$ cat src/rtl/serial_rca.sv
// -----------------------------------------------------------------------------
// serial_rca
//   Bit-serial ripple-carry adder. Computes {co,s} = a + b + ci one bit per
//   clock, LSB first, through a full adder built from two half adders. The
//   operands are captured on the start edge. s/co (and ovf) update only when
//   the last bit has been processed and otherwise hold their last value.
//
//   Parameters
//     WIDTH    operand / sum width in bits (>= 1)
//
//   Ports
//     clk      sole clock, rising edge
//     reset_n  asynchronous active-low reset
//     start    begin an addition (accepted in IDLE and DONE)
//     a, b     operands (unsigned or two's complement)
//     ci       carry-in
//     busy     high while bits are being processed (state RUN)
//     done     one-cycle pulse marking a new result (state DONE)
//     s        registered sum
//     co       registered carry-out
//     ovf      registered signed overflow (only with SERIAL_RCA_OVF_EN)
//
//   Build option
//     SERIAL_RCA_OVF_EN  when defined, adds port ovf and its logic.
//
//   state | meaning
//   ------+---------------------------------------------------------------
//   IDLE  | waiting for start
//   RUN   | processing bit[cnt]; leaves after the MSB
//   DONE  | result valid pulse; start here chains straight into RUN
// -----------------------------------------------------------------------------
module serial_rca #(
   parameter int WIDTH = 8
) (
   input  logic             clk,
   input  logic             reset_n,
   input  logic             start,
   input  logic [WIDTH-1:0] a,
   input  logic [WIDTH-1:0] b,
   input  logic             ci,
   output logic             busy,
   output logic             done,
   output logic [WIDTH-1:0] s,
   output logic             co
`ifdef SERIAL_RCA_OVF_EN
   ,
   output logic             ovf
`endif
);

   localparam int CW = (WIDTH > 1) ? $clog2(WIDTH) : 1;
   localparam logic [CW-1:0] CNT_LAST = CW'(WIDTH - 1);

   typedef enum logic [1:0] {
      IDLE = 2'd0,
      RUN  = 2'd1,
      DONE = 2'd2
   } state_t;

   state_t           state_q, state_d;
   logic [CW-1:0]    cnt_q, cnt_d;
   logic [WIDTH-1:0] a_sh_q, a_sh_d;
   logic [WIDTH-1:0] b_sh_q, b_sh_d;
   logic [WIDTH-1:0] sum_sh_q, sum_sh_d;
   logic             carry_q, carry_d;
   logic [WIDTH-1:0] s_q, s_d;
   logic             co_q, co_d;
`ifdef SERIAL_RCA_OVF_EN
   logic             ovf_q, ovf_d;
`endif

   // Full adder from two half adders on the current LSBs.
   logic ha1_s, ha1_c, ha2_c, fa_sum, fa_cout;
   assign ha1_s   = a_sh_q[0] ^ b_sh_q[0];
   assign ha1_c   = a_sh_q[0] & b_sh_q[0];
   assign fa_sum  = ha1_s ^ carry_q;
   assign ha2_c   = ha1_s & carry_q;
   assign fa_cout = ha1_c | ha2_c;

   // New sum bit enters at the MSB; after WIDTH shifts the word is aligned.
   logic [WIDTH:0]   sum_cat;
   logic [WIDTH-1:0] sum_next;
   assign sum_cat  = {fa_sum, sum_sh_q};
   assign sum_next = sum_cat[WIDTH:1];

   logic load;
   assign load = start && ((state_q == IDLE) || (state_q == DONE));

   always_comb begin
      state_d  = state_q;
      cnt_d    = cnt_q;
      a_sh_d   = a_sh_q;
      b_sh_d   = b_sh_q;
      sum_sh_d = sum_sh_q;
      carry_d  = carry_q;
      s_d      = s_q;
      co_d     = co_q;
`ifdef SERIAL_RCA_OVF_EN
      ovf_d    = ovf_q;
`endif

      case (state_q)
         IDLE: ;
         RUN: begin
            a_sh_d   = a_sh_q >> 1;
            b_sh_d   = b_sh_q >> 1;
            sum_sh_d = sum_next;
            carry_d  = fa_cout;
            cnt_d    = cnt_q + CW'(1);
            if (cnt_q == CNT_LAST) begin
               state_d = DONE;
               cnt_d   = '0;
               s_d     = sum_next;
               co_d    = fa_cout;
`ifdef SERIAL_RCA_OVF_EN
               // carry_q is the carry into the MSB at this point.
               ovf_d   = carry_q ^ fa_cout;
`endif
            end
         end
         DONE:    state_d = IDLE;
         default: state_d = IDLE;
      endcase

      // Start is only honoured outside RUN so running operands stay intact.
      if (load) begin
         state_d = RUN;
         cnt_d   = '0;
         a_sh_d  = a;
         b_sh_d  = b;
         carry_d = ci;
      end
   end

   always_ff @(posedge clk or negedge reset_n) begin
      if (!reset_n) begin
         state_q  <= IDLE;
         cnt_q    <= '0;
         a_sh_q   <= '0;
         b_sh_q   <= '0;
         sum_sh_q <= '0;
         carry_q  <= 1'b0;
         s_q      <= '0;
         co_q     <= 1'b0;
`ifdef SERIAL_RCA_OVF_EN
         ovf_q    <= 1'b0;
`endif
      end else begin
         state_q  <= state_d;
         cnt_q    <= cnt_d;
         a_sh_q   <= a_sh_d;
         b_sh_q   <= b_sh_d;
         sum_sh_q <= sum_sh_d;
         carry_q  <= carry_d;
         s_q      <= s_d;
         co_q     <= co_d;
`ifdef SERIAL_RCA_OVF_EN
         ovf_q    <= ovf_d;
`endif
      end
   end

   assign busy = (state_q == RUN);
   assign done = (state_q == DONE);
   assign s    = s_q;
   assign co   = co_q;
`ifdef SERIAL_RCA_OVF_EN
   assign ovf  = ovf_q;
`endif

endmodule

$ cat config.mk
export PLATFORM = asap7
export DESIGN_NAME = serial_rca
export DESIGN_NICKNAME = d
export VERILOG_FILES = /design/src/rtl/serial_rca.sv
export SDC_FILE = /design/constraint.sdc
export NUM_CORES = 1
export LEC_CHECK = 0
export ABC_AREA = 1
export BUFFER_PORTS_ARGS = -buffer_cell BUFx2_ASAP7_75t_R
export CAP_MARGIN = 20
export CORE_ASPECT_RATIO = 1.2
export CORE_UTILIZATION = 55
export CORNER = WC
export CTS_BUF_LIST = BUFx4_ASAP7_75t_R BUFx8_ASAP7_75t_R BUFx16f_ASAP7_75t_R
export DETAILED_ROUTE_END_ITERATION = 8
export GPL_TIMING_DRIVEN = 0
export PLACE_DENSITY = 0.78
export SLEW_MARGIN = 20
export SYNTH_ARGS = -nofsm -noshare
export SYNTH_HDL_FRONTEND = slang
export SYNTH_SLANG_ARGS = --single-unit
$ cat constraint.sdc
# times in ps, capacitances in fF
create_clock -name clk -period 365 [get_ports clk]
set_clock_uncertainty 5 [all_clocks]
set_input_delay 18.25 -clock clk [delete_from_list [all_inputs] [get_ports clk]]
set_output_delay 18.25 -clock clk [all_outputs]
set_load 10 [all_outputs]
==> flow_metrics.tcl, run 1 <==
set metrics [dict create \
    yosysWarnings 1 \
    vdd_drop_max_mv 3.592 \
    cts_buffers 5 \
    fin_nets 357 \
    drv_slew 0 \
    async_flop_share_pct 100.0 \
    drive_above_1_share_pct 32.34 \
    rsz0062_at_grt "false" \
    fin_crit_sh_pct 96.97 \
    gp_congestion 0.5164 \
    ys_top_cells_by_area "DFFASRHQNx1 (45%), NAND3x1 (12%), OAI21x1 (8.0%), AOI21x1 (6.9%), NOR2x1 (5.5%)" \
    synth_top_area_share_pct 45.03 \
    max_freq_mhz 2825 \
    power_density_nw_per_um2 14060 \
    dr_total_vias 2172 \
    layoutNonFillerInstCount 397 \
    path_class "flip-flop to flip-flop" \
    wl_m4_um 47 \
    synth_comb_area_leader "simple AND/OR/NAND/NOR gates" \
    dpl.cell_count 342 \
    ys_seq_elements 38 \
    fp.dieW_um 8.961 \
    grt_max_degree 17 \
    drt-initial-drc-count 15 \
    synth_ff_type "DFFASRHQNx1" \
    synthSimpleGateAreaFrac_pct 23.79 \
    die-area_sq_um 92.77 \
    synth-compound-area-share_pct 19.46 \
    critPathTopFamily "buffers and inverters" \
    via_per_inst 5.471 \
    post_synth_instance_area_sq_um 31.99 \
    status "finished, final reports clean" \
    design.portCount 31 \
    crit_buf_inv 4 \
    hp-start "b[7]" \
    yosysTopAreaCell "DFFASRHQNx1" \
    critPathRequiredTime_ps 408 \
    grt.overflow.total 0 \
    dr.pass1.iters 6 \
    finalWirelength_um 539 \
    cts_tree "built" \
    grt_pass1_wl_um 922 \
    rr_startpoint "state_q[0]" \
    layout_commonest_cell "BUFx2" \
    cp-start-kind "flip-flop" \
    synth_cell_type_count 23 \
    setup_viol 0 \
    cp-end-kind "flip-flop" \
    htreeDepth 2 \
    dp_hpwl_um 377.5 \
    synthXorXnorAreaFrac_pct 0.5014 \
    synthCells 214 \
    period_minus_slack_ps 354.0 \
    min-delay-path-class "input pin to flip-flop" \
    wl_per_cell_um 1.358 \
    die_h_um 10.35 \
    mostFrequentLayoutCells "BUFx2 (80), DFFASRHQNx1 (38), TIEHIx1 (38)" \
    wl_m2_um 192 \
    clk_pin_slew_ps 36 \
    relSlewSlack_pct 42.21 \
    track_usage_pct 7.679 \
    port_buffers 29 \
    diodes 0 \
    tightest_slew_ps 184.9 \
    m3_wirelength_um 281 \
    drc 0 \
    core_sq_um 55.99 \
    seq_area_frac_synth_pct 45.03 \
    fin_setup_tns_ps 0 \
    synth-adder-area-share_pct 0.6381 \
    row_count 30 \
    cp-startpoint "state_q[0]" \
    start_util_pct 57.14 \
    cp_max_fo 10 \
    area_delta_synth_final_pct 32.36 \
    clockBufferDepth 2 \
    slowest_delay_ps 92 \
    ctsRootBufferMaster "BUFx4" \
    ant_nets 0 \
    insertion_delay_ps 80 \
    p_leak_nw 370.2 \
    cp_slowest_cell "DFFASRHQNx1" \
    path_cells "BUFx6f, NAND2x2, INVx3, BUFx4f, AOI21x1, BUFx2, OAI21x1" \
    grt_pass1_vias 2078 \
    cts.sink_count 38 \
    top_layer "M5" \
    postSynthAreaPerCell_sq_um 0.1495 \
    cp.arrival_ps 397 \
    hold_violations 0 \
    max_cap_violations 0 \
]
[path summary, 6_finish.rpt]
path / end / slack, ps / depth (start not counted)
max: b_sh_q[4] / 11 / 7
min: b_sh_q[7] / 9 / 5
max reg2reg: b_sh_q[4] / 11 / 7
min reg2reg: b_sh_q[7] / 80 / 1
max in group asynchronous: sum_sh_q[2] / 284 / 5
min in group asynchronous: a_sh_q[7] / 24 / 5
[metal layers]
layer	up-vias	GRT usage, %
M1	873	-
M2	1186	16.83
M3	97	15.81
M4	16	2.539
M5	0	2.307
M6	0	0
M7	-	0
[synth_stat cells (2+ instances only)]
cell         count
BUFx2            5
BUFx6f           3
AOI22x1          2
NAND3x1         23
NAND2x1         18
OAI22x1          3
NAND2x2          2
INVx3            2
INVx1           38
AO21x1           7
AOI21x1         19
OAI21x1         22
DFFASRHQNx1     38
NOR2x1          20
BUFx3            4
[report_power, final]
group / leakage [nW] / total, W / switching (W) / internal, W
Clock: 13.7 / 0.0000609 / 0.0000325 / 0.0000284
Sequential: 84.3 / 0.000172 / 0.0000188 / 0.000153
Combinational: 272 / 0.000362 / 0.000232 / 0.000130
Total: 370 / 0.000595 / 0.000283 / 0.000311
[tightest hold or removal path, stage by stage]
cell and delay, ps:
BUFx2 23, BUFx2 26, BUFx2 26, INVx1 14, OAI22x1 13
[cell families after synthesis]
| group | Yosys count |
|---|---|
| compound gates | 54 |
| xor+xnor | 1 |
| fa+ha+maj | 1 |
| buf+inv | 54 |
| flops | 38 |
| other cells | 1 |
| simple gates | 65 |
[per-stage QoR]
stage               setup WS, ps  hold slack, ps  util, %  power [W]  instance area [sq um]
floorplan                  27.95          -15.00        -  0.0004730                  33.61
global placement           13.41           44.47    66.93  0.0005116                  37.47
finish                     11.05           9.069    75.63  0.0005951                  42.34
detailed placement         11.06           28.16    67.55  0.0005153                  37.82
global route               1.743           6.182    75.63  0.0006167                  42.34
CTS                        2.711           4.868    75.42  0.0005935                  42.22
[layout make-up]
class	count	area, sq um
flip-flops and latches	38	14.41
multi-input cells	121	14.26
fillers	285	13.65
repair buffers	79	6.167
inverters	40	1.823
well taps	60	1.750
tie cells	38	1.662
plain buffers	13	1.443
clock buffers	6	0.6853
clock inverters	2	0.1458
[state kept, by name (all words and copies together) (netlist names)]
register,count
a_sh_q,8
b_sh_q,8
s,8
sum_sh_q,7
cnt_q,3
state_q,2
carry_q,1
co,1
[repair_timing]
action | CTS | global route
hold buffers | 44 | 0
gates resized for setup | 5 | 4
endpoints found under the setup margin | 1 | 12
pin swaps | 0 | 1
setup buffers | 3 | 1
hold endpoints to repair | 43 | 0
No activity file was read; power rests on OpenSTA's default activity.
==> run 2: changes to the inputs <==
CORE_UTILIZATION = 53   (was 55)
clock period = 310 ps   (was 365 ps; I/O delays follow)
==> run 2 against run 1 <==
Against the previous run:
- the run now ends with negative setup slack unresolved
- critical path type unchanged
- hold slack worse by 2.4 ps
- critical path depth is 1 higher
- sequential share of layout area is 2.7 points lower
- non-clock buffer count is 12 higher
==> flow_metrics.tcl, run 2 (same netlist as run 1, synthesis figures left out) <==
set metrics [dict create \
    ctsRootBufferMaster "BUFx4" \
    clockBufferDepth 2 \
    seq_power_share_pct 25.4 \
    htreeDepth 2 \
    wl_m2_um 206 \
    core_sq_um 58.76 \
    wl_per_cell_um 1.564 \
    period_minus_slack_ps 344.4 \
    fillers 272 \
    start_util_pct 54.44 \
    rrSetupSlack_ps -34 \
    max_cap_violations 0 \
    m3_wirelength_um 366 \
    grt_pass1_vias 2298 \
    hold_violations 0 \
    top_layer "M5" \
    dr.pass1.iters 4 \
    p_sw_share_pct 46.00 \
    wl_m4_um 50 \
    tightest_slew_ps 106.3 \
    netSwitchingPower_w 0.0003700 \
    critPathRequiredTime_ps 359 \
    path_class "flip-flop to flip-flop" \
    status "finished with violations" \
    drive_above_1_share_pct 38.40 \
    p_leak_nw 437.1 \
    layoutNonFillerInstCount 411 \
    grt.overflow.total 0 \
    fin_crit_sh_pct 111.1 \
    p_int_w 0.0004339 \
    gp_congestion 0.5349 \
    design.portCount 31 \
    ant_nets 0 \
    via_per_inst 5.662 \
    cp_max_fo 6 \
    hold_slack_ps 6.627 \
    layout_setup_ws_ps -34.38 \
    fp.dieW_um 9.091 \
    clk_pin_slew_ps 34 \
    rr_startpoint "state_q[0]" \
    diodes 0 \
    drc 0 \
    p_comb_share_pct 64.1 \
    grt_max_degree 17 \
    layout_commonest_cell "BUFx2" \
    vdd_drop_max_mv 5.162 \
    die_h_um 10.51 \
    cts_buffers 5 \
    dp_hpwl_um 390 \
    finalWirelength_um 643 \
    cp.arrival_ps 394 \
    violations "negative setup slack" \
    row_count 31 \
    final_util_pct 78.16 \
    cp-startpoint "state_q[0]" \
    setup_viol 37 \
    power_density_nw_per_um2 17510 \
    clock_power_share_pct 10.5 \
    cts.sink_count 38 \
    drt-initial-drc-count 29 \
    dpl.cell_count 344 \
    grt_pass1_wl_mm 1.033 \
    relSlewSlack_pct 66.77 \
    die-area_sq_um 95.54 \
    max_freq_mhz 2904 \
    min-delay-path-class "input pin to flip-flop" \
    mostFrequentLayoutCells "BUFx2 (79), DFFASRHQNx1 (38), TIEHIx1 (38)" \
    hp-start "start" \
    area_delta_synth_final_pct 43.57 \
    track_usage_pct 8.569 \
    dr_total_vias 2327 \
    port_buffers 29 \
    fin_nets 369 \
    drv_slew 0 \
    rsz0062_at_grt "true" \
    cp-end-kind "flip-flop" \
    cts_tree "built" \
    cp-start-kind "flip-flop" \
    insertion_delay_ps 79 \
]
[run 2: layer usage]
metal | vias to the layer above | GRT usage [%]
M6 | 0 | 0
M4 | 19 | 2.821
M7 | - | 0
M3 | 110 | 18.84
M5 | 0 | 2.276
M1 | 890 | -
M2 | 1308 | 17.56
[run 2: worst max-delay path: stages, from the launching register on]
cell,delay (ps)
DFFASRHQNx1,96
BUFx6f,37
BUFx6f,26
INVx5,11
NAND2x2,29
BUFx6f,42
BUFx12f,35
NAND3x2,18
OAI21x1,15
[run 2: what timing repair did]
action                     CTS  global route
gates resized for setup     22            14
hold buffers                39             0
setup endpoints to repair   37            38
cloned                       2             0
pin swaps                    3             2
hold endpoints to repair    39             0
setup buffers               12             6
[run 2: path summary, 6_finish.rpt]
check,depth (start not counted),end
min in group asynchronous,5,a_sh_q[7]
setup / recovery,8,a_sh_q[4]
max in group asynchronous,5,state_q[0]
hold / removal,5,b_sh_q[4]
setup reg to reg,8,a_sh_q[4]
hold reg to reg,1,b_sh_q[7]
[run 2: area by class of cell]
cell class / count / area (sq um) / area share (%)
plain buffers: 14 / 1.895 / 4.127
tie cells: 38 / 1.662 / 3.619
repair buffers: 90 / 7.742 / 16.86
flip-flops and latches: 38 / 14.41 / 31.36
well taps: 62 / 1.808 / 3.937
multi-input cells: 121 / 15.48 / 33.71
inverters: 40 / 1.895 / 4.127
clock buffers: 8 / 1.035 / 2.254
[run 2: metrics by stage]
stage	instance area, sq um	setup TNS, ps	total power (W)	setup WS (ps)
4_1_cts	44.43	-627.5	0.0007692	-24.93
5_1_grt	45.93	-1100	0.0008307	-42.73
3_5_place_dp	38.51	-645.6	0.0006225	-43.40
3_3_place_gp	38.16	-626.0	0.0006180	-42.46
6_report	45.93	-794.0	0.0008043	-34.38
2_1_floorplan	34.23	-211.5	0.0005713	-27.05
[run 2: power by group through the flow]
stage / logic [W] / registers, W / clock network [W]
floorplan: 0.000367 / 0.000204 / 0
global placement: 0.000412 / 0.000206 / 0
detailed placement: 0.000415 / 0.000207 / 0
CTS: 0.000481 / 0.000204 / 0.0000848
global route: 0.000536 / 0.000207 / 0.0000875
finish: 0.000516 / 0.000205 / 0.0000842
==> run 3: changes to the inputs <==
MAX_ROUTING_LAYER = M5   (was default)
==> run 3 against run 2 <==
Against the previous run:
- worst setup slack worse by 0.081 ps
- design area unchanged
- the run still ends with negative setup slack unresolved
- via count down 1.6%
- count of clock-buffer cells in the layout unchanged
- utilization unchanged
- hold slack worse by 0.26 ps
==> flow_metrics.tcl, run 3 (same netlist as run 1, synthesis figures left out) <==
set metrics [dict create \
    die_h_um 10.51 \
    via_per_inst 5.572 \
    clockBufferDepth 2 \
    relSlewSlack_pct 66.94 \
    dr_total_vias 2290 \
    fin_nets 369 \
    ctsRootBufferMaster "BUFx4" \
    tightest_slew_ps 105.8 \
    wl_per_cell_um 1.557 \
    grt_max_degree 17 \
    layout_setup_ws_ps -34.46 \
    wl_m2_um 205 \
    setup_viol 36 \
    status "finished with violations" \
    finalWirelength_um 640 \
    final_util_pct 78.16 \
    row_count 31 \
    fin_crit_sh_pct 111.1 \
    drc 0 \
    cts.sink_count 38 \
    p_leak_nw 437.1 \
    core_sq_um 58.76 \
    mostFrequentLayoutCells "BUFx2 (79), DFFASRHQNx1 (38), TIEHIx1 (38)" \
    die-area_sq_um 95.54 \
    insertion_delay_ps 79 \
    rsz0062_at_grt "true" \
    grt.overflow.total 0 \
    fillers 272 \
    hold_violations 0 \
    port_buffers 29 \
    area_delta_synth_final_pct 43.57 \
    fp.dieW_um 9.091 \
    vdd_drop_max_mv 5.156 \
    path_class "flip-flop to flip-flop" \
    ant_nets 0 \
    grt_pass1_vias 2293 \
    layoutNonFillerInstCount 411 \
    power_density_nw_per_um2 17500 \
    cts_tree "built" \
    layout_commonest_cell "BUFx2" \
    max_freq_mhz 2903 \
    design.portCount 31 \
    cts_buffers 5 \
    htreeDepth 2 \
    gp_congestion 0.5381 \
    critPathRequiredTime_ps 359 \
    wl_m4_um 50 \
    violations "negative setup slack" \
    clk_pin_slew_ps 33 \
    cp-start-kind "flip-flop" \
    grt_pass1_wl_mm 1.033 \
    drt-initial-drc-count 33 \
    dp_hpwl_um 390 \
    max_cap_violations 0 \
    start_util_pct 54.44 \
    m3_wirelength_um 365 \
    cp-end-kind "flip-flop" \
    dr.pass1.iters 4 \
    cp.arrival_ps 394 \
    drive_above_1_share_pct 38.40 \
    drv_slew 0 \
    cp_max_fo 6 \
    track_usage_pct 11.19 \
    diodes 0 \
    min-delay-path-class "input pin to flip-flop" \
    dpl.cell_count 344 \
    period_minus_slack_ps 344.5 \
]
## run 3: final cells by class
cell class / count / area [sq um] / area share (%)
flip-flops and latches: 38 / 14.41 / 31.36
tie cells: 38 / 1.662 / 3.619
well taps: 62 / 1.808 / 3.937
multi-input cells: 121 / 15.48 / 33.71
inverters: 40 / 1.895 / 4.127
clock buffers: 8 / 1.035 / 2.254
plain buffers: 14 / 1.895 / 4.127
repair buffers: 90 / 7.742 / 16.86
## run 3: layer usage
layer  up-vias  share of wire, %  GRT usage [%]
M1         890                 -              -
M7           -                 0              -
M4          19               7.8          2.508
M5           0               3.0          2.187
M3         110                57          18.91
M6           0                 0              -
M2        1271                32          17.85
## run 3: metrics by stage
| stage | instance area [sq um] | setup WS (ps) | power (W) | hold slack (ps) | TNS, ps |
|---|---|---|---|---|---|
| after floorplan | 34.23 | -27.05 | 0.0005713 | -17.75 | -211.5 |
| after global placement | 38.16 | -42.55 | 0.0006180 | 41.93 | -628.1 |
| final | 45.93 | -34.46 | 0.0008037 | 6.364 | -780.5 |
| after global routing | 45.93 | -42.73 | 0.0008308 | 6.179 | -1100 |
| after CTS | 44.43 | -25.01 | 0.0007692 | 3.877 | -629.5 |
| after detailed placement | 38.51 | -43.48 | 0.0006225 | 26.55 | -647.8 |
## run 3: path summary, 6_finish.rpt
check / startpoint / end / slack (ps) / cells after the start
max: state_q[0] / a_sh_q[4] / -34 / 8
min: start / b_sh_q[5] / 6 / 5
max reg2reg: state_q[0] / a_sh_q[4] / -34 / 8
min reg2reg: b_sh_q[7] / b_sh_q[7] / 83 / 1
max in group asynchronous: reset_n / state_q[0] / 225 / 5
min in group asynchronous: reset_n / a_sh_q[7] / 28 / 5
## run 3: critical path: stages (launching register included)
cell and delay (ps):
DFFASRHQNx1 95, BUFx6f 37, BUFx6f 26, INVx5 11, NAND2x2 29, BUFx6f 42
BUFx12f 35, NAND3x2 18, OAI21x1 15
## run 3: report_power, final
group          switching (W)  internal (W)
Clock              0.0000359     0.0000481
Combinational       0.000309      0.000206
Sequential         0.0000242      0.000180
Total               0.000369      0.000434
## run 3: what timing repair did
| action | in CTS | in global routing |
|---|---|---|
| resized for setup | 22 | 14 |
| hold endpoints to repair | 39 | 0 |
| cloned | 2 | 0 |
| endpoints found under the setup margin | 37 | 38 |
| setup buffers | 12 | 6 |
| pin swaps | 3 | 2 |
| hold buffers | 39 | 0 |
